The PDK used here is ASAP7 with modified .lib files: the timing, capacitance and power values were changed, while the .lef, .gds and wire RC files are unchanged. All results below are for the modified .lib, and differ from what the original PDK gives.

--- src/rtl/uart_pkg.sv ---
// Shared FSM encoding and default constants for the UART transmit arbiter.
package uart_pkg;

  localparam int DEF_BITS    = 8;
  localparam int DEF_N       = 4;
  localparam int DEF_GAP     = 2;
  localparam int DEF_TIMEOUT = 4096;

  typedef enum logic [1:0] {
    ST_IDLE,
    ST_LOAD,
    ST_SEND,
    ST_GAP
  } state_t;

  // One counter serves both the SEND timeout and the GAP interval.
  function automatic int cnt_width(input int timeout, input int gap);
    int m;
    m = (timeout > gap) ? timeout : gap;
    return (m < 2) ? 1 : $clog2(m);
  endfunction

endpackage

--- src/rtl/rr_arbiter.sv ---
// Combinational round-robin picker: the requester just after last_grant has
// top priority, then the search continues upward with wrap-around.
module rr_arbiter #(
  parameter int N  = 4,
  parameter int GW = $clog2(N)
) (
  input  logic [N-1:0]  req,
  input  logic [GW-1:0] last_grant,
  output logic [GW-1:0] grant,
  output logic          any_req
);

  logic [GW-1:0] w_idx;

  // NOTE: every output of always_comb gets a default first so no latch is inferred.
  always_comb begin
    grant = '0;
    w_idx = '0;
    // Walk from lowest priority to highest so the highest-priority hit is written last.
    for (int i = N; i >= 1; i--) begin
      w_idx = GW'((int'(last_grant) + i) % N);
      if (req[w_idx]) grant = w_idx;
    end
  end

  assign any_req = |req;

endmodule

--- src/rtl/uart_tx_arbiter.sv ---
// Round-robin arbiter feeding N word requesters into one UART transmitter,
// with an inter-frame gap and a SEND watchdog.
module uart_tx_arbiter
  import uart_pkg::*;
#(
  parameter int BITS    = DEF_BITS,
  parameter int N       = DEF_N,
  parameter int GAP     = DEF_GAP,
  parameter int TIMEOUT = DEF_TIMEOUT
) (
  input  logic                 clk,
  input  logic                 rst,
  input  logic [N-1:0]         req,
  input  logic [N*BITS-1:0]    req_data,
  output logic [N-1:0]         ack,
  output logic [BITS-1:0]      tx_data,
  output logic                 tx_data_ready,
  input  logic                 tx_data_sent,
  output logic                 busy,
  output logic [$clog2(N)-1:0] grant_id,
  output logic                 timeout_err
);

  localparam int GW = $clog2(N);
  localparam int CW = cnt_width(TIMEOUT, GAP);
  localparam logic [CW-1:0] SEND_LAST  = CW'(TIMEOUT - 1);
  localparam logic [CW-1:0] GAP_LAST   = CW'((GAP > 0) ? GAP - 1 : 0);
  localparam state_t        AFTER_SEND = (GAP > 0) ? ST_GAP : ST_IDLE;

  state_t          r_state;
  logic [N-1:0]    r_ack;
  logic [BITS-1:0] r_tx_data;
  logic            r_tx_data_ready;
  logic [GW-1:0]   r_grant_id;
  logic [GW-1:0]   r_last_grant;
  logic            r_timeout_err;
  logic [CW-1:0]   r_cnt;

  logic [BITS-1:0] w_words [N];
  logic [GW-1:0]   w_grant;
  logic            w_any_req;

  for (genvar g = 0; g < N; g++) begin : g_words
    assign w_words[g] = req_data[g*BITS +: BITS];
  end

  rr_arbiter #(.N(N), .GW(GW)) u_rr (
    .req        (req),
    .last_grant (r_last_grant),
    .grant      (w_grant),
    .any_req    (w_any_req)
  );

  // The winner is captured on the IDLE->LOAD edge, so ack, grant_id and
  // tx_data are all presented during the LOAD cycle itself.
  // NOTE: sequential state uses non-blocking assignments only, so every register samples pre-edge values.
  always_ff @(posedge clk or posedge rst) begin
    if (rst) begin
      r_state         <= ST_IDLE;
      r_ack           <= '0;
      r_tx_data       <= '0;
      r_tx_data_ready <= 1'b0;
      r_grant_id      <= '0;
      r_last_grant    <= GW'(N - 1);
      r_timeout_err   <= 1'b0;
      r_cnt           <= '0;
    end else begin
      r_ack         <= '0;
      r_timeout_err <= 1'b0;
      unique case (r_state)
        ST_IDLE: begin
          if (w_any_req) begin
            r_state      <= ST_LOAD;
            r_ack        <= N'(1) << w_grant;
            r_grant_id   <= w_grant;
            r_last_grant <= w_grant;
            r_tx_data    <= w_words[w_grant];
          end
        end
        ST_LOAD: begin
          r_state         <= ST_SEND;
          r_tx_data_ready <= 1'b1;
          r_cnt           <= '0;
        end
        ST_SEND: begin
          // A completion on the last allowed clock still counts as success.
          if (tx_data_sent) begin
            r_state         <= AFTER_SEND;
            r_tx_data_ready <= 1'b0;
            r_cnt           <= '0;
          end else if (r_cnt == SEND_LAST) begin
            r_state         <= AFTER_SEND;
            r_tx_data_ready <= 1'b0;
            r_timeout_err   <= 1'b1;
            r_cnt           <= '0;
          end else begin
            r_cnt <= r_cnt + 1'b1;
          end
        end
        ST_GAP: begin
          if (r_cnt == GAP_LAST) begin
            r_state <= ST_IDLE;
            r_cnt   <= '0;
          end else begin
            r_cnt <= r_cnt + 1'b1;
          end
        end
        default: r_state <= ST_IDLE;
      endcase
    end
  end

  assign ack           = r_ack;
  assign tx_data       = r_tx_data;
  assign tx_data_ready = r_tx_data_ready;
  assign grant_id      = r_grant_id;
  assign timeout_err   = r_timeout_err;
  assign busy          = (r_state != ST_IDLE);

endmodule

--- config.mk ---
export PLATFORM = asap7
export DESIGN_NAME = uart_tx_arbiter
export DESIGN_NICKNAME = d
export VERILOG_FILES = /design/src/rtl/uart_pkg.sv /design/src/rtl/rr_arbiter.sv /design/src/rtl/uart_tx_arbiter.sv
export SDC_FILE = /design/constraint.sdc
export NUM_CORES = 1
export LEC_CHECK = 0
export ABC_AREA = 1
export BUFFER_PORTS_ARGS = -buffer_cell BUFx3_ASAP7_75t_R
export CAP_MARGIN = 20
export CORE_AREA = 2 2 13.2 13.4
export CORNER = WC
export CTS_CLUSTER_DIAMETER = 30
export DETAILED_ROUTE_END_ITERATION = 16
export DIE_AREA = 0 0 15.2 15.4
export HOLD_SLACK_MARGIN = 8.0
export PLACE_DENSITY_LB_ADDON = 0.3
export SYNTH_ARGS = -nofsm -noshare
export SYNTH_HDL_FRONTEND = slang
export SYNTH_HIERARCHICAL = 1
export SYNTH_MINIMUM_KEEP_SIZE = 0
export SYNTH_SLANG_ARGS = --single-unit
export WC_NLDM_LIB_FILES = /design/modified/asap7sc7p5t_AO_RVT_SS_nldm_211120.lib /design/modified/asap7sc7p5t_INVBUF_RVT_SS_nldm_220122.lib /design/modified/asap7sc7p5t_OA_RVT_SS_nldm_211120.lib /design/modified/asap7sc7p5t_SIMPLE_RVT_SS_nldm_211120.lib /design/modified/asap7sc7p5t_SEQ_RVT_SS_nldm_220123.lib
--- constraint.sdc ---
# times in ps, capacitances in fF
create_clock -name clk -period 486 [get_ports clk]
set_input_delay 97.2 -clock clk [delete_from_list [all_inputs] [get_ports clk]]
set_output_delay 97.2 -clock clk [all_outputs]
set_load 3 [all_outputs]
--- asap7_excerpts/config.mk ---
# Some lines of asap7/config.mk
# The design's config.mk overrides what is set with ?=.
export DONT_USE_CELLS          = *x1p*_ASAP7* *xp*_ASAP7*
export DONT_USE_CELLS          += SDF* ICG*
export IO_PLACER_H             ?= M4
export IO_PLACER_V             ?= M5
export MIN_ROUTING_LAYER       ?= M2
export MIN_CLK_ROUTING_LAYER   ?= M4
export MAX_ROUTING_LAYER       ?= M7
--- asap7_excerpts/tech.lef ---
# Some lines of asap7/lef/asap7_tech_1x_201209.lef
LAYER M2
  TYPE ROUTING ;
  DIRECTION HORIZONTAL ;
  WIDTH 0.018 ;
  PITCH 0.045 0.036 ;
END M2
LAYER M3
  TYPE ROUTING ;
  DIRECTION VERTICAL ;
  PITCH 0.036 ;
  WIDTH 0.018 ;
END M3
LAYER M4
  TYPE ROUTING ;
  DIRECTION HORIZONTAL ;
  PITCH 0.048 ;
  WIDTH 0.024 ;
END M4
LAYER M5
  TYPE ROUTING ;
  DIRECTION VERTICAL ;
  PITCH 0.048 ;
  WIDTH 0.024 ;
END M5
LAYER M6
  TYPE ROUTING ;
  DIRECTION HORIZONTAL ;
  PITCH 0.064 ;
  WIDTH 0.032 ;
END M6
LAYER M7
  TYPE ROUTING ;
  DIRECTION VERTICAL ;
  PITCH 0.064 ;
  WIDTH 0.032 ;
  TYPE ROUTING ;
  DIRECTION VERTICAL ;
END M7
# Some lines of asap7/lef/asap7sc7p5t_28_R_1x_220121a.lef
SITE asap7sc7p5t
  CLASS CORE ;
  SIZE 0.054 BY 0.270 ;
END asap7sc7p5t
--- asap7_excerpts/setRC.tcl ---
# Some lines of asap7/setRC.tcl
# Resistance in kohm and capacitance in fF, per um of wire. Final timing uses extracted values instead.
set_layer_rc -layer M2 -resistance 4.62311E-02 -capacitance 1.84542E-01
set_layer_rc -layer M3 -resistance 3.63251E-02 -capacitance 1.53955E-01
set_layer_rc -layer M4 -resistance 2.03083E-02 -capacitance 1.89434E-01
set_layer_rc -layer M5 -resistance 1.93005E-02 -capacitance 1.71593E-01
set_layer_rc -layer M6 -resistance 1.18619E-02 -capacitance 1.76146E-01
set_layer_rc -layer M7 -resistance 1.25311E-02 -capacitance 1.47030E-01
set_wire_rc -signal -resistance 3.23151E-02 -capacitance 1.73323E-01
set_wire_rc -clock -resistance 5.13971E-02 -capacitance 1.44549E-01
--- asap7_excerpts/modified/cells.lib ---
/* modified .lib (not the original values) */
/* Excerpt of the modified library that the flow read. Cells: for some kinds of gate, the type with
   the most total area after synthesis of the first run. Some cells of the worst setup path after
   synthesis of the first run are included. Delay tables are given for some arcs of that path, cut
   to the rows and columns near its slews and loads. Further tables are examples, with their first
   few index points only. Units and nominal conditions, the same in each file, are given once. Other
   cells, attributes and tables are omitted. */
/* /design/modified/asap7sc7p5t_AO_RVT_SS_nldm_211120.lib (modified) */
library (asap7sc7p5t_AO_RVT_SS_nldm_211120) {
  delay_model : table_lookup;
  capacitive_load_unit (1,ff);
  leakage_power_unit : "1pW";
  time_unit : "1ps";
  voltage_unit : "1V";
  nom_voltage : 0.63;
  lu_table_template (delay_template_7x7_x1) {
    variable_1 : input_net_transition;
    variable_2 : total_output_net_capacitance;
  }
  cell (AO21x1_ASAP7_75t_R) {
    area : 0.08748;
    leakage_power () {
      value : 1579.61;
    }
    pin (Y) {
      direction : output;
      function : "(A1 * A2) + (B)";
      timing () {
        related_pin : "A1";
        timing_sense : positive_unate;
        timing_type : combinational;
        cell_rise (delay_template_7x7_x1) {
          index_1 ("5, 10, 20");
          index_2 ("0.72, 1.44, 2.88");
          values ( \
            "24.2851, 29.4528, 38.9737", \
            "25.5278, 30.6986, 40.2182", \
            "27.9315, 33.0685, 42.5912" \
          );
        }
      }
    }
    pin (A1) {
      direction : input;
      capacitance : 0.545376;
    }
    pin (A2) {
      direction : input;
      capacitance : 0.559947;
    }
    pin (B) {
      direction : input;
      capacitance : 0.560889;
    }
  }
}
/* /design/modified/asap7sc7p5t_INVBUF_RVT_SS_nldm_220122.lib (modified) */
library (asap7sc7p5t_INVBUF_RVT_SS_nldm_211120) {
  lu_table_template (delay_template_7x7_x1) {
    variable_1 : input_net_transition;
    variable_2 : total_output_net_capacitance;
  }
  cell (BUFx12f_ASAP7_75t_R) {
    area : 0.26244;
    leakage_power () {
      value : 11654.9;
    }
    pin (Y) {
      direction : output;
      function : "A";
      timing () {
        related_pin : "A";
        timing_sense : positive_unate;
        timing_type : combinational;
        cell_rise (delay_template_7x7_x1) {
          index_1 ("5, 10, 20");
          index_2 ("5.76, 11.52");
          values ( \
            "20.7089, 24.6071", \
            "22.5927, 26.492", \
            "26.1938, 30.0678" \
          );
        }
      }
    }
    pin (A) {
      direction : input;
      capacitance : 2.02348;
    }
  }
  cell (INVx1_ASAP7_75t_R) {
    area : 0.04374;
    leakage_power () {
      value : 537.44;
    }
    pin (Y) {
      direction : output;
      function : "!A";
    }
    pin (A) {
      direction : input;
      capacitance : 0.509314;
    }
  }
  cell (INVx2_ASAP7_75t_R) {
    area : 0.05832;
    pin (Y) {
      direction : output;
      function : "!A";
      timing () {
        related_pin : "A";
        timing_sense : negative_unate;
        timing_type : combinational;
        cell_fall (delay_template_7x7_x1) {
          index_1 ("40, 80");
          index_2 ("2.88, 5.76");
          values ( \
            "20.5493, 28.3591", \
            "28.1078, 38.9759" \
          );
        }
      }
    }
    pin (A) {
      direction : input;
      capacitance : 0.976237;
    }
  }
}
/* /design/modified/asap7sc7p5t_OA_RVT_SS_nldm_211120.lib (modified) */
library (asap7sc7p5t_OA_RVT_SS_nldm_211120) {
  lu_table_template (delay_template_7x7_x1) {
    variable_1 : input_net_transition;
    variable_2 : total_output_net_capacitance;
  }
  power_lut_template (power_template_7x7_x1) {
    variable_1 : input_transition_time;
    variable_2 : total_output_net_capacitance;
  }
  cell (OAI21x1_ASAP7_75t_R) {
    area : 0.11664;
    leakage_power () {
      value : 1451;
    }
    pin (Y) {
      direction : output;
      function : "(!A1 * !A2) + (!B)";
      timing () {
        related_pin : "A1";
        timing_sense : negative_unate;
        timing_type : combinational;
        cell_fall (delay_template_7x7_x1) {
          index_1 ("10, 20, 40, 80");
          index_2 ("0.72, 1.44");
          values ( \
            "8.19767, 10.4288", \
            "9.802, 12.1859", \
            "12.1986, 15.0208", \
            "15.6514, 19.3187" \
          );
        }
      }
      internal_power () {
        related_pin : "B";
        when : "(!A1 * A2)";
        rise_power (power_template_7x7_x1) {
          index_1 ("5, 10, 20");
          index_2 ("0.72, 1.44");
          values ( \
            "0.127553, 0.129149", \
            "0.125286, 0.126879", \
            "0.122229, 0.124374" \
          );
        }
      }
    }
    pin (A1) {
      direction : input;
      capacitance : 1.13106;
    }
    pin (A2) {
      direction : input;
      capacitance : 0.961804;
    }
    pin (B) {
      direction : input;
      capacitance : 1.28432;
    }
  }
}
/* /design/modified/asap7sc7p5t_SIMPLE_RVT_SS_nldm_211120.lib (modified) */
library (asap7sc7p5t_SIMPLE_RVT_SS_nldm_211120) {
  lu_table_template (delay_template_7x7_x1) {
    variable_1 : input_net_transition;
    variable_2 : total_output_net_capacitance;
  }
  power_lut_template (power_template_7x7_x1) {
    variable_1 : input_transition_time;
    variable_2 : total_output_net_capacitance;
  }
  cell (NAND2x1_ASAP7_75t_R) {
    area : 0.08748;
    leakage_power () {
      value : 1040.3;
    }
    pin (Y) {
      direction : output;
      function : "(!A) + (!B)";
      timing () {
        related_pin : "B";
        timing_sense : negative_unate;
        timing_type : combinational;
        cell_fall (delay_template_7x7_x1) {
          index_1 ("5, 10, 20, 40, 80");
          index_2 ("0.72, 1.44, 2.88, 5.76, 11.52, 23.04");
          values ( \
            "5.15767, 7.00815, 10.6805, 17.8578, 32.2119, 60.9478", \
            "6.09666, 7.93195, 11.5546, 18.7686, 33.1435, 61.8473", \
            "7.78181, 9.87308, 13.4934, 20.7063, 35.0702, 63.7784", \
            "10.0447, 12.9164, 17.4373, 24.8131, 39.0384, 67.5575", \
            "12.8579, 16.7973, 23.0487, 32.2936, 47.0114, 75.5073" \
          );
        }
      }
      internal_power () {
        related_pin : "B";
        rise_power (power_template_7x7_x1) {
          index_1 ("5, 10");
          index_2 ("0.72, 1.44");
          values ( \
            "0.120771, 0.124548", \
            "0.11581, 0.12054" \
          );
        }
      }
    }
    pin (A) {
      direction : input;
      capacitance : 0.832409;
    }
    pin (B) {
      direction : input;
      capacitance : 0.832;
    }
  }
  cell (NOR2x1_ASAP7_75t_R) {
    area : 0.08748;
    leakage_power () {
      value : 797.993;
    }
    pin (Y) {
      direction : output;
      function : "(!A * !B)";
      timing () {
        related_pin : "B";
        timing_sense : negative_unate;
        timing_type : combinational;
        cell_fall (delay_template_7x7_x1) {
          index_1 ("10, 20, 40");
          index_2 ("0.72, 1.44");
          values ( \
            "7.94654, 10.4477", \
            "10.3577, 12.9183", \
            "13.8005, 17.2871" \
          );
        }
      }
    }
    pin (A) {
      direction : input;
      capacitance : 0.789772;
    }
    pin (B) {
      direction : input;
      capacitance : 0.802749;
    }
  }
  cell (OR3x1_ASAP7_75t_R) {
    area : 0.08748;
    leakage_power () {
      value : 1285.86;
    }
    pin (Y) {
      direction : output;
      function : "(A) + (B) + (C)";
      timing () {
        related_pin : "A";
        timing_sense : positive_unate;
        timing_type : combinational;
        cell_rise (delay_template_7x7_x1) {
          index_1 ("5, 10");
          index_2 ("0.72, 1.44");
          values ( \
            "14.2456, 17.8545", \
            "15.537, 19.1637" \
          );
        }
      }
    }
    pin (A) {
      direction : input;
      capacitance : 0.42836;
    }
    pin (B) {
      direction : input;
      capacitance : 0.398504;
    }
    pin (C) {
      direction : input;
      capacitance : 0.398911;
    }
  }
  cell (TIEHIx1_ASAP7_75t_R) {
    area : 0.04374;
    leakage_power () {
      value : 0.82382;
    }
    pin (H) {
      direction : output;
      function : "1";
    }
  }
  cell (XNOR2x2_ASAP7_75t_R) {
    area : 0.16038;
    leakage_power () {
      value : 2459.97;
    }
    pin (Y) {
      direction : output;
      function : "(A * B) + (!A * !B)";
      timing () {
        related_pin : "A";
        timing_sense : positive_unate;
        timing_type : combinational;
        when : "B";
        cell_rise (delay_template_7x7_x1) {
          index_1 ("5, 10, 20");
          index_2 ("1.44, 2.88, 5.76");
          values ( \
            "28.0365, 33.2107, 42.1507", \
            "29.2001, 34.376, 43.317", \
            "31.4933, 36.6598, 45.6035" \
          );
        }
      }
    }
    pin (A) {
      direction : input;
      capacitance : 0.902191;
    }
    pin (B) {
      direction : input;
      capacitance : 0.858791;
    }
  }
}
/* /design/modified/asap7sc7p5t_SEQ_RVT_SS_nldm_220123.lib (modified) */
library (asap7sc7p5t_SEQ_RVT_SS_nldm_220123) {
  lu_table_template (delay_template_7x7) {
    variable_1 : input_net_transition;
    variable_2 : total_output_net_capacitance;
  }
  power_lut_template (passive_power_template_7x1) {
    variable_1 : input_transition_time;
  }
  cell (DFFASRHQNx1_ASAP7_75t_R) {
    area : 0.37908;
    leakage_power () {
      value : 3123.42;
    }
    pin (QN) {
      direction : output;
      function : "IQN";
      timing () {
        related_pin : "CLK";
        timing_sense : non_unate;
        timing_type : rising_edge;
        cell_fall (delay_template_7x7) {
          index_1 ("5, 10, 20");
          index_2 ("0.72, 1.44");
          values ( \
            "69.097, 77.1406", \
            "70.6726, 78.7344", \
            "73.8559, 81.8975" \
          );
        }
      }
    }
    pin (CLK) {
      direction : input;
      capacitance : 0.342846;
      internal_power () {
        when : "(!D * !RESETN * !SETN * !QN)";
        rise_power (passive_power_template_7x1) {
          index_1 ("5, 10, 20");
          values ( \
            "0.120993, 0.120097, 0.118677" \
          );
        }
      }
    }
    pin (D) {
      direction : input;
      capacitance : 0.416971;
    }
    pin (RESETN) {
      direction : input;
      capacitance : 0.55618;
    }
    pin (SETN) {
      direction : input;
      capacitance : 0.810864;
    }
    ff (IQN,IQNN) {
      clear : "!SETN";
      clocked_on : "CLK";
      next_state : "!D";
      preset : "!RESETN";
    }
  }
}
# results with the modified .lib
# Word level (Yosys, flattened, before mapping)
# Index checks and enable logic that the tools add are counted.
# totals
reg_bits	32
in_bits	39
out_inout_bits	17
# classes
muxes	32
reduce_logical	8
n_addsub	5
bitwise_logic	1
n_eq_ne	8
order_cmp	5
n_shift	1
# ops
operator	n
$mux W12	3
$pmux W12 S3	1
$bmux W8 S2	1
$mux W2	8
$mux W8	2
$add A12 B1 Y12 const B	1
$eq A12 B1 Y1 const B	1
$eq A12 B12 Y1 const B	1
$lt A2 B3 Y1 const B	4
$mux W1	9
$bmux W1 S2	4
$mux W4	2
$pmux W2 S4	1
$add A2 B1 Y2 const B	2
$add A2 B2 Y2 const B	2
$eq A2 B2 Y1 const B	2
$reduce_and A2 Y1	2
$reduce_bool A2 Y1	2
$reduce_or A4 Y1	1
$shl A1 B2 Y4 const A	1
$ge A3 B3 Y1 const B	1
$ne A3 B3 Y1 const B	1
$not A2 Y3	1
$reduce_and A3 Y1	1
other kinds (6)	6

# Depth between registers and ports, before layout
# Gate-level depths: netlist of the first run.
# depth
ltp_word	11
mapped_depth	15
mapped_depth_nobuf	15

# By module
# Netlist of the first run, hierarchy kept.
# by_module_without_submodules
mod	area_each_um2	n_inst	cells_per_inst	seq_area_each_um2
uart_tx_arbiter	30.793	1	245	12.131
rr_arbiter	5.657	1	58	0.000

# Worst setup path before layout of the first run
# No wires, ideal clock.
# synth_path
path_type	register to register
start	register r_last_grant[0]
end	register r_tx_data[0] (netlist: tx_data[0])
synth_period_minus_slack_ps	358.6
arrival_time_ps	328.2
setup_ps	30.4
path_slack_ps	127.4
stages_incl_launch_ff	16
required_ps	455.6
path_cell_list	DFFASRHQNx1 INVx1 INVx2 NAND2x1 NAND2x1 NOR2x1 NOR2x1 OAI21x1 NAND2x1 NAND2x1 INVx3 INVx1 NAND2x1 OAI22x1 OAI21x1 OAI21x1
# synth_between
elab_chain_len	11
# synth_lines
item	line_no	source
start, declared	uart_tx_arbiter.sv:35	logic [GW-1:0] r_last_grant;
start signal, assigned	uart_tx_arbiter.sv:64	r_last_grant <= GW'(N - 1);
start signal, assigned	uart_tx_arbiter.sv:76	r_last_grant <= w_grant;
$add A2 B1 Y2	rr_arbiter.sv:21	w_idx = GW'((int'(last_grant) + i) % N);
$bmux W1 S2	rr_arbiter.sv:22	if (req[w_idx]) grant = w_idx;
$mux W1 (implied by the code)	rr_arbiter.sv:22	
$mux W2 (3 in a row)	rr_arbiter.sv:22	
$mux W2 *	rr_arbiter.sv:22	
net w_grant[0]	uart_tx_arbiter.sv:40	logic [GW-1:0] w_grant;
$not A2 Y3 (implied by the code) *	uart_tx_arbiter.sv:77	r_tx_data <= w_words[w_grant];
$bmux W8 S2 *	uart_tx_arbiter.sv:77	
$mux W8 (implied by the code) * (2 in a row)	uart_tx_arbiter.sv:77	
end signal, assigned	uart_tx_arbiter.sv:77	
end, declared	uart_tx_arbiter.sv:32	logic [BITS-1:0] r_tx_data;
# Mark *: on every way through the listed nets, which the timed path passes. The rest lies on a longest branch. The select of a mux whose other input is x is not followed.
# A chain may end at the register's enable or synchronous reset.

# Worst setup path after layout of the first run
# layout_path
start	register r_last_grant[0]
end	register r_tx_data[4] (netlist: tx_data[4])
# Same word-level chain as after synthesis.

# Cells and area after synthesis of the first run, for the excerpt's cell types
# synth_cell_usage
cell_type	n	area_um2
DFFASRHQNx1	32	12.131
NAND2x1	70	6.124
OAI21x1	31	3.616
INVx1	73	3.193
NOR2x1	32	2.799
BUFx12f	3	0.787
OR3x1	7	0.612
AO21x1	5	0.437
XNOR2x2	2	0.321
INVx2	3	0.175
TIEHIx1	1	0.044
other types (12)	44	6.211
all cells	303	36.450

# Worst setup path after synthesis of the first run, arc by arc
# No wires, ideal clock.
# synth_launch
path_type	register to register
launch_clock_arrival_ps	0.0
# synth_arcs
cell_type	pins	edges	input_transition_ps	load_cap_fF	arc_delay_ps	out_arrival_ps
DFFASRHQNx1	CLK to QN	rise to fall	0.0	0.51	65.2	65.2
INVx1	A to Y	fall to rise	27.7	5.21	42.4	107.6
INVx2	A to Y	rise to fall	70.5	4.85	33.2	140.8
NAND2x1	B to Y	fall to rise	35.8	0.83	13.0	153.8
NAND2x1	B to Y	rise to fall	16.5	3.11	13.4	167.2
NOR2x1	A to Y	fall to rise	19.3	1.61	16.1	183.3
NOR2x1	B to Y	rise to fall	20.2	0.96	11.3	194.6
OAI21x1	A2 to Y	fall to rise	11.9	0.83	12.0	206.5
NAND2x1	B to Y	rise to fall	16.4	0.83	7.5	214.0
NAND2x1	B to Y	fall to rise	8.1	1.45	10.4	224.5
INVx3	A to Y	rise to fall	17.6	2.14	10.8	235.3
INVx1	A to Y	fall to rise	10.6	2.43	20.7	256.0
NAND2x1	B to Y	rise to fall	34.4	8.69	30.9	286.9
OAI22x1	B1 to Y	fall to rise	48.7	1.13	20.6	307.5
OAI21x1	A1 to Y	rise to fall	29.1	1.28	12.9	320.4
OAI21x1	B to Y	fall to rise	18.6	0.42	7.8	328.2
# synth_path_end
arrival_time_ps	328.2
required_ps	455.6
path_slack_ps	127.4

# results with the modified .lib
==> results of run 1 <==
==> worst paths after layout <==
path                                  from     endpoint  cells past startpoint
setup / recovery           r_last_grant[0]   tx_data[4]                     15
hold / removal                tx_data_sent  timeout_err                      3
setup reg to reg           r_last_grant[0]   tx_data[4]                     15
hold reg to reg                 tx_data[4]   tx_data[4]                      1
max in group asynchronous              rst     r_cnt[2]                      3
min in group asynchronous              rst   tx_data[3]                      2
==> worst min-delay path: stages <==
cell and delay, ps:
BUFx3 18, OR3x1 22, NOR2x1 12
==> cell usage in the layout, fill, tap and decap left out, types with 2 or more instances in the layout <==
cell type / instances
INVx1: 73
NAND2x1: 70
BUFx3: 56
NOR2x1: 32
DFFASRHQNx1: 32
TIEHIx1: 32
OAI21x1: 31
OAI22x1: 16
OR3x1: 7
NAND3x1: 6
NAND2x2: 5
AO21x1: 5
BUFx4: 5
NOR2x2: 4
OA21x2: 4
BUFx6f: 3
INVx2: 3
INVx3: 2
XNOR2x2: 2
XOR2x2: 2
==> area by class of cell <==
cell class	instances	area, um^2
multi-input combinational	187	19.8
inverter	79	3.62
tap	82	2.39
fill	650	77.8
tie	32	1.40
timing repair buffer	57	5.04
sequential	32	12.1
clock buffer	8	0.977
==> cells by family after synthesis <==
family / share of synthesized area
and+or+nand+nor: 0.339
buffers and inverters: 0.123
AOI/OAI and AO/OA: 0.186
DFF: 0.333
xor gates and xnor gates: 0.0176
other: 0.00120
==> metal layers <==
metal  GRT usage  vias up  share of wire
M2        0.0821     1323           0.37
M4        0.0347       24           0.16
M5       0.00915        0          0.026
M3        0.0690      115           0.44
M1             -     1063              -
M6             0        0              0
M7             0        -              0
==> stage by stage <==
| stage | power (W) | instances |
|---|---|---|
| floorplan | 0.000265 | 334 |
| global placement | 0.000303 | 469 |
| detailed placement | 0.000305 | 469 |
| CTS | 0.000346 | 477 |
| global route | 0.000362 | 477 |
| finish | 0.000340 | 477 |
==> power by group through the flow <==
stage          clock [W]  combinational [W]  sequential, W
2_1_floorplan          0           0.000211      0.0000545
3_3_place_gp           0           0.000247      0.0000562
3_5_place_dp           0           0.000249      0.0000562
4_1_cts        0.0000404           0.000250      0.0000558
5_1_grt        0.0000427           0.000262      0.0000569
6_report       0.0000393           0.000245      0.0000556
==> Yosys cell counts, drive strengths merged <==
library cell / number / share of area
AO21: 5 / 0.012
BUF: 4 / 0.024
DFFASRHQN: 32 / 0.33
INV: 79 / 0.099
NAND2: 75 / 0.19
NAND3: 7 / 0.034
NOR2: 36 / 0.093
NOR3: 1 / 0.0044
OA21: 4 / 0.011
OAI21: 31 / 0.099
OAI22: 16 / 0.064
OR3: 7 / 0.017
OR4: 1 / 0.0028
TIEHI: 1 / 0.0012
XNOR2: 2 / 0.0088
XOR2: 2 / 0.0088
==> flip-flops by register name (all words and copies together), names as in the netlist <==
name / flops
grant_id: 2
tx_data: 8
r_state: 2
timeout_err: 1
tx_data_ready: 1
r_cnt: 12
r_last_grant: 2
ack: 4
==> summary.txt, run 1 <==
Clock network
  • Worst-Skew Late Latency: 76 ps
  • CTS resizes: 0
  • Root buffer cell: BUFx4
  • Clock sinks: 32
  • Clock transition at path regs: 30 ps
  • Post-CTS Hold Buffers: 0
  • Setup Fix Bufs, Post-CTS: 0
  • H-tree depth: 2
  • CTS Buf Count: 5
  • Max clock buf depth: 2
  • CTS tree: done

Global routing
  • Vias in the first global route: 2386
  • Grt total ovfl: 0
  • Largest net degree at the start of global routing: 18
  • First-pass GRT wire length: 1200 um
  • GRT Util Overall: 0.0392

Route
  • Antenna Nets Post-Route: 0
  • WL M4: 118 um
  • WL M3: 327 um
  • Final WL: 742 um
  • Vias/cell: 5.29
  • DR DRC count: 0
  • WL/cell: 1.56 um
  • Wl on M2: 276 um
  • Vias: 2525
  • DR pass1 iterations: 4
  • Iter 0 DRT Violations: 28

Floorplanning
  • Initial Util: 0.296
  • Die Width: 15.2 um
  • I/O pins: 56
  • Core Footprint: 123 um^2
  • Die area: 234 um^2
  • Die Ht: 15.4 um
  • Row cnt: 41

Setup path
  • Crit path kind: register to register
  • Crit-path cells: INVx1 > INVx2 > NAND2x1 > NAND2x1 > NOR2x1 > NOR2x1 > OAI21x1 > NAND2x1 > NAND2x1 > INVx3 > INVx1 > NAND2x1 > OAI22x1 > OAI21x1 > OAI21x1
  • R2R setup slack: 90 ps
  • CP top delay family: buffers and inverters
  • CP Launch Type: register
  • Worst Path Required: 537 ps
  • Crit path capture type: register
  • CP Data Arrival Time: 447 ps
  • Largest stage delay, worst path: 74 ps
  • Critical-path top delay cell: DFFASRHQNx1
  • Critical path fanouts, max: 9
  • Worst path buffer plus inverter count: 4
  • Cell mode on critical path: NAND2x1

Timing
  • RSZ-0062 raised after global routing: false
  • Max Fclk: 2.52 GHz
  • Slew HR: 0.454
  • Tmin final: 396 ps
  • Hold Slack: 51.5 ps
  • Post-Route Setup TNS: 0 ps
  • Pins over their slew limit: 0
  • Final Hold Viols: 0
  • Skew final: 4.55 ps
  • Final period util: 0.815
  • Fin worst setup slack: 89.8 ps
  • Worst-margin pin slew: 175 ps
  • Final setup viols: 0

Layout
  • Nets: 433
  • # diodes: 0
  • Post-Layout Inst Area: 45.4 um^2
  • Final Util: 0.368
  • Share of cells above drive strength 1: 0.225
  • Synth-to-Final Area Change: 24.4%

Place
  • Placement Cell Area: 44.4 um^2
  • Port Buffer Count: 55
  • GPL Wtd Cong: 0.547
  • Pre-CTS WS: 90.2 ps
  • Hpwl dp: 626 um

Pwr
  • P per Cell Area: 7500 nW/um^2
  • LEAKAGE: 380 nW
  • Clock power share: 0.116
  • Internal power: 0.000128 W
  • Switch share: 0.622
  • Combinational share of power: 0.721
  • Sequential share of power: 0.163
  • Max VDD drop: 3.16 mV
  • Psw: 0.000212 W

Outcome
  • Outcome: completed

Yosys
  • Register bit count reported by yosys: 32
  • Synth warn: 33
  • Cells after Synth: 303
  • Avg Cell Area, Syn: 0.120 um^2
  • Syn Std Cell Area: 36.5 um^2
  • Sequential-to-total area share from yosys stat: 0.333
  • Synth cell types: 23

Min path
  • Hold WC Path Type: input pin to register

Flow run
  • Max cap viols: 0
(Power assumes the default switching activity.)
==> inputs of run 2 (changes only) <==
- clock period: 486 -> 386 ps (I/O delays scaled with it)
# results with the modified .lib
==> run 2 against run 1 <==
Against the previous run:
- clock-buffer cell count is 2 lower
- cell area is 0.29% higher
- maximum frequency is 8.5% higher
- largest power group unchanged
- routed wire length is 0.27% higher
- critical path depth is 2 lower
- clock skew is 0.66 ps lower
==> summary.txt, run 2 (synthesis gave the netlist of run 1 again) <==
Floorplanning
  • I/O pins: 56 (unchanged)
  • Row cnt: 41 (unchanged)
  • Initial Util: 0.296 (unchanged)
  • Die Width: 15.2 um (unchanged)
  • Core Footprint: 123 um^2 (unchanged)
  • Die area: 234 um^2 (unchanged)
  • Die Ht: 15.4 um (unchanged)

Setup path
  • Critical-path top delay cell: DFFASRHQNx1 (unchanged)
  • Crit path kind: register to register (unchanged)
  • Largest stage delay, worst path: 75 ps (was 74 ps)
  • Critical Path Start: r_last_grant[0] (unchanged)
  • CP Data Arrival Time: 418 ps (was 447 ps)
  • R2r startpoint: r_last_grant[0] (unchanged)
  • Crit path capture type: register (unchanged)
  • CP Launch Type: register (unchanged)
  • Critical path fanouts, max: 13 (was 9)
  • Crit-path cells: INVx1 > BUFx6f > NAND2x1 > NAND2x1 > NOR2x1 > NOR2x1 > OA21x2 > NOR2x2 > INVx1 > NAND2x2 > OAI22x1 > OAI21x1 > OAI21x1 (was INVx1 > INVx2 > NAND2x1 > NAND2x1 > NOR2x1 > NOR2x1 > OAI21x1 > NAND2x1 > NAND2x1 > INVx3 > INVx1 > NAND2x1 > OAI22x1 > OAI21x1 > OAI21x1)
  • CP top delay family: buffers and inverters (unchanged)
  • Worst Path Required: 439 ps (was 537 ps)
  • Worst path buffer plus inverter count: 3 (was 4)

Route
  • DR DRC count: 0 (unchanged)
  • Final WL: 744 um (was 742 um)
  • Vias/cell: 5.25 (was 5.29)
  • WL/cell: 1.56 um (about the same)
  • Iter 0 DRT Violations: 22 (was 28)
  • Antenna Nets Post-Route: 0 (unchanged)
  • Vias: 2508 (was 2525)
  • DR pass1 iterations: 4 (unchanged)

Place
  • GPL Wtd Cong: 0.523 (was 0.547)
  • Hpwl dp: 632 um (was 626 um)
  • Placed insts: 470 (was 469)
  • Port Buffer Count: 55 (unchanged)

Global routing
  • Largest net degree at the start of global routing: 19 (was 18)
  • GRT Util Overall: 0.0390 (was 0.0392)
  • Grt total ovfl: 0 (unchanged)
  • Vias in the first global route: 2459 (was 2386)
  • First-pass GRT wire length: 1200 um (about the same)

Clock network
  • Clock sinks: 32 (unchanged)
  • Root buffer cell: BUFx4 (unchanged)
  • H-tree depth: 2 (unchanged)
  • CTS tree: done (unchanged)
  • Max clock buf depth: 2 (unchanged)
  • Clock transition at path regs: 30 ps (about the same)
  • Setup Fix Bufs, Post-CTS: 0 (unchanged)
  • Worst-Skew Late Latency: 77 ps (was 76 ps)
  • CTS Buf Count: 5 (unchanged)

Timing
  • Final period util: 0.946 (was 0.815)
  • Final Hold Viols: 0 (unchanged)
  • Slew HR: 0.648 (was 0.454)
  • Post-Route Setup TNS: 0 ps (unchanged)
  • Pins over their slew limit: 0 (unchanged)
  • Final setup viols: 0 (unchanged)
  • Tmin final: 365 ps (was 396 ps)
  • RSZ-0062 raised after global routing: false (unchanged)
  • Max Fclk: 2.74 GHz (was 2.52 GHz)
  • Worst-margin pin slew: 113 ps (was 175 ps)
  • Skew final: 3.89 ps (was 4.55 ps)

Layout
  • Layout Cells excl Fill: 478 (was 477)
  • Synth-to-Final Area Change: 24.8% (was 24.4%)
  • Share of cells above drive strength 1: 0.240 (was 0.225)
  • Most common cell after layout, fill and taps aside: INVx1 (unchanged)
  • Biggest register: r_cnt (unchanged)
  • Final Util: 0.369 (was 0.368)
  • Max reg flops: 12 (unchanged)
  • # diodes: 0 (unchanged)
  • Nets: 434 (was 433)
  • Most frequent cells in the layout: INVx1 (71), NAND2x1 (67), BUFx3 (57) (was INVx1 (73), NAND2x1 (70), BUFx3 (56))

Pwr
  • Internal power: 0.000156 W (was 0.000128 W)
  • Max VDD drop: 3.60 mV (was 3.16 mV)
  • Psw: 0.000273 W (was 0.000212 W)
  • Sequential share of power: 0.163 (about the same)
  • Clock power share: 0.101 (was 0.116)
  • Switch share: 0.636 (was 0.622)
  • Combinational share of power: 0.736 (was 0.721)
  • P per Cell Area: 9450 nW/um^2 (was 7500 nW/um^2)
  • LEAKAGE: 379 nW (was 380 nW)

Min path
  • Hold WC Path Type: input pin to asynchronous set/reset pin (was input pin to register)

Outcome
  • Outcome: completed (unchanged)

Flow run
  • Max cap viols: 0 (unchanged)
[run 2: cell count changes in the layout (fill, tap and decap cells not counted), sizes merged]
cell / previous run / this run
INV: 79 / 81
BUF: 65 / 64
[run 2: per-stage QoR]
step / setup slack [ps] / hold slack, ps / cell area [um^2] / power (W)
floorplan: 27.4 / 63.4 / 37.8 / 0.000334
detailed placement: 19.5 / 67.3 / 44.5 / 0.000382
finish: 20.8 / 16.4 / 45.5 / 0.000430
global route: 2.62 / 16.6 / 45.5 / 0.000456
global placement: 20.1 / 66.4 / 44.5 / 0.000381
CTS: 16.1 / 17.7 / 45.3 / 0.000427
[run 2: power groups by stage]
| stage | clock [W] | combinational [W] | sequential [W] |
|---|---|---|---|
| after global placement | 0 | 0.000310 | 0.0000711 |
| after detailed placement | 0 | 0.000311 | 0.0000710 |
| after floorplan | 0 | 0.000265 | 0.0000686 |
| after global routing | 0.0000474 | 0.000336 | 0.0000719 |
| final | 0.0000434 | 0.000316 | 0.0000702 |
| after CTS | 0.0000446 | 0.000313 | 0.0000702 |
[run 2: what timing repair did]
action / CTS / global route
hold buffers: 0 / 0
endpoints found under the setup margin: 0 / 6
resized for setup: 0 / 5
[run 2: worst paths after layout]
check / end / depth (start not counted) / slack (ps)
max: tx_data[3] / 13 / 21
min: tx_data[7] / 2 / 16
max reg2reg: tx_data[3] / 13 / 21
min reg2reg: tx_data[6] / 1 / 66
max in group asynchronous: r_cnt[4] / 3 / 272
min in group clk: timeout_err / 3 / 31
[run 2: layout make-up]
type | instances | area [um^2]
Tie cell | 32 | 1.40
Clock buffer | 6 | 0.656
Inverter | 79 | 3.65
Sequential cell | 32 | 12.1
Tap cell | 82 | 2.39
Multi-Input combinational cell | 187 | 20.0
Clock inverter | 2 | 0.160
Timing Repair Buffer | 58 | 5.13
Fill cell | 655 | 77.7
[run 2: per-layer routing]
| layer | share of wire | up-vias | global-route usage | wire length, um |
|---|---|---|---|---|
| M1 | - | 1064 | - | - |
| M2 | 0.38 | 1303 | 0.0780 | 282 |
| M3 | 0.44 | 117 | 0.0709 | 329 |
| M4 | 0.15 | 24 | 0.0361 | 111 |
| M5 | 0.027 | 0 | 0.00847 | 20 |
| M6 | 0 | 0 | 0 | 0 |
| M7 | 0 | - | 0 | 0 |
==> inputs of run 3 (changes only) <==
- BUFFER_PORTS_ARGS: -buffer_cell BUFx3_ASAP7_75t_R -> -buffer_cell BUFx4_ASAP7_75t_R
# results with the modified .lib
==> run 3 against run 2 <==
Against the previous run:
- sequential power about the same
- sequential share of layout area down 0.69 points
- critical endpoint is now tx_data[4]
- register-to-register slack about the same
- first-iteration DRC count down 68%
- global-route usage up 0.16 points
- flip-flop and latch count unchanged
- highest routed layer unchanged
- clock skew up 0.51 ps
- non-clock buffer count up 2
- combinational power up 3%
- core utilization up 0.98 points
==> summary.txt, run 3 (synthesis gave the netlist of run 1 again) <==
Outcome
  • Outcome: completed (unchanged)

Global routing
  • GRT Util Overall: 0.0406 (was 0.0390)
  • First-pass GRT wire length: 1250 um (was 1200 um)
  • Vias in the first global route: 2497 (was 2459)
  • Largest net degree at the start of global routing: 17 (was 19)
  • Grt total ovfl: 0 (unchanged)

Timing
  • Slew HR: 0.574 (was 0.648)
  • Pins over their slew limit: 0 (unchanged)
  • Fin worst setup slack: 21.8 ps (was 20.8 ps)
  • Final period util: 0.944 (was 0.946)
  • Final Hold Viols: 0 (unchanged)
  • Post-Route Setup TNS: 0 ps (unchanged)
  • Max Fclk: 2.75 GHz (was 2.74 GHz)
  • Worst-margin pin slew: 136 ps (was 113 ps)
  • Skew final: 4.40 ps (was 3.89 ps)
  • Tmin final: 364 ps (was 365 ps)
  • RSZ-0062 raised after global routing: false (unchanged)
  • Final setup viols: 0 (unchanged)

Clock network
  • Setup Fix Bufs, Post-CTS: 0 (unchanged)
  • CTS tree: done (unchanged)
  • Post-CTS Hold Buffers: 0 (unchanged)
  • Root buffer cell: BUFx4 (unchanged)
  • CTS Buf Count: 5 (unchanged)
  • Worst-Skew Late Latency: 76 ps (was 77 ps)
  • CTS resizes: 0 (unchanged)
  • Clock transition at path regs: 30 ps (about the same)
  • Max clock buf depth: 2 (unchanged)
  • H-tree depth: 2 (unchanged)
  • Clock sinks: 32 (unchanged)

Floorplanning
  • I/O pins: 56 (unchanged)
  • Die Width: 15.2 um (unchanged)
  • Core Footprint: 123 um^2 (unchanged)
  • Die area: 234 um^2 (unchanged)
  • Die Ht: 15.4 um (unchanged)
  • Initial Util: 0.296 (unchanged)
  • Row cnt: 41 (unchanged)

Setup path
  • CP Launch Type: register (unchanged)
  • Crit path kind: register to register (unchanged)
  • Worst path buffer plus inverter count: 3 (unchanged)
  • Worst Path Required: 437 ps (was 439 ps)
  • Largest stage delay, worst path: 75 ps (about the same)
  • CP Data Arrival Time: 415 ps (was 418 ps)
  • Reg2reg end: tx_data[4] (was tx_data[3])
  • CP top delay family: simple AND/OR/NAND/NOR gates (was buffers and inverters)
  • Crit-path cells: INVx1 > BUFx6f > NAND2x1 > NAND2x1 > NOR2x1 > NOR2x2 > OAI21x1 > NAND2x1 > NAND2x1 > INVx3 > NAND2x1 > OAI22x1 > OAI21x1 > OAI21x1 (was INVx1 > BUFx6f > NAND2x1 > NAND2x1 > NOR2x1 > NOR2x1 > OA21x2 > NOR2x2 > INVx1 > NAND2x2 > OAI22x1 > OAI21x1 > OAI21x1)
  • R2R depth: 14 (was 13)
  • Critical path fanouts, max: 10 (was 13)
  • R2R setup slack: 22 ps (was 21 ps)
  • Critical-path top delay cell: DFFASRHQNx1 (unchanged)
  • Cell mode on critical path: NAND2x1
  • Crit path capture type: register (unchanged)
  • R2r startpoint: r_last_grant[0] (unchanged)
  • Critical Path Start: r_last_grant[0] (unchanged)

Layout
  • Nets: 436 (was 434)
  • Most frequent cells in the layout: INVx1 (70), NAND2x1 (67), BUFx4 (60) (was INVx1 (71), NAND2x1 (67), BUFx3 (57))
  • Synth-to-Final Area Change: 28.1% (was 24.8%)
  • Share of cells above drive strength 1: 0.246 (was 0.240)
  • Max reg flops: 12 (unchanged)
  • Biggest register: r_cnt (unchanged)
  • Filler cell count: 646 (was 655)
  • Area of the multi-input gates: 20.0 um^2 (unchanged)
  • Sequential standard cell area: 12.1 um^2 (unchanged)
  • Most common cell after layout, fill and taps aside: INVx1 (unchanged)
  • # diodes: 0 (unchanged)
  • Final Util: 0.379 (was 0.369)

Pwr
  • Max VDD drop: 3.49 mV (was 3.60 mV)
  • P per Cell Area: 9530 nW/um^2 (was 9450 nW/um^2)
  • LEAKAGE: 406 nW (was 379 nW)
  • Power Total: 0.000445 W (was 0.000430 W)

Place
  • GPL Wtd Cong: 0.530 (was 0.523)
  • Hpwl dp: 642 um (was 632 um)
  • Port Buffer Count: 55 (unchanged)
  • Pre-CTS WS: 13.3 ps (was 19.5 ps)

Min path
  • Hold path start: tx_data_sent
  • Depth of the worst hold-timing path: 3
  • Hold WC Path Type: input pin to register (was input pin to asynchronous set/reset pin)
  • Worst Hold Endpoint: timeout_err

Route
  • Antenna Nets Post-Route: 0 (unchanged)
  • DR pass1 iterations: 4 (unchanged)
  • WL/cell: 1.59 um (was 1.56 um)
  • DR DRC count: 0 (unchanged)
  • Final WL: 765 um (was 744 um)
  • Iter 0 DRT Violations: 7 (was 22)
  • Vias: 2577 (was 2508)
  • Vias/cell: 5.37 (was 5.25)

Flow run
  • Max cap viols: 0 (unchanged)
==> run 3: changes by cell type in the layout (fill, tap and decap cells not counted) <==
cell / delta
BUFx3: -54
BUFx4: +55
BUFx6f: +2
BUFx8: +1
INVx1: -1
INVx2: +1
INVx3: -1
INVx4: -1
==> run 3: area by class of cell <==
cell class | count | share of cell area
sequential | 32 | 0.260
clock buffer | 8 | 0.0209
tap | 82 | 0.0512
tie | 32 | 0.0300
timing repair buffer | 60 | 0.132
multi-input combinational | 187 | 0.428
inverter | 79 | 0.0784
==> run 3: how the worst max path moves through the flow <==
stage / to / cells past startpoint
2_1_floorplan: tx_data[0] / 15
3_5_place_dp: tx_data[4] / 15
6_report: tx_data[4] / 14
5_1_grt: tx_data[4] / 14
4_1_cts: tx_data[4] / 15
3_3_place_gp: tx_data[4] / 15
==> run 3: worst reg2reg max path, delay by kind of cell (launching register included) <==
kind,cells,stage delay [ps]
buffers and inverters,3,84
AND/OR/NAND/NOR,7,117
AO/OA/AOI/OAI,4,64
flip-flops,1,75
==> run 3: through the flow <==
stage	hold WS [ps]	std cells	instance area, um^2
after floorplan	63.4	334	37.8
after global placement	66.5	472	45.5
after detailed placement	65.7	472	45.5
after CTS	41.1	480	46.5
after global routing	40.1	480	46.7
final	41.4	480	46.7
==> run 3: power breakdown <==
part	switching, W	internal (W)	total, W
Sequential	0.0000170	0.0000532	0.0000703
Combinational	0.000234	0.0000904	0.000325
Clock	0.0000240	0.0000263	0.0000503
==> run 3: per-layer routing <==
layer  up-vias  wire length [um]  track usage
M1        1068                 -            -
M3         117               339       0.0725
M7           -                 0            0
M2        1371               303       0.0870
M4          21               105       0.0332
M5           0                15      0.00814
M6           0                 0            0
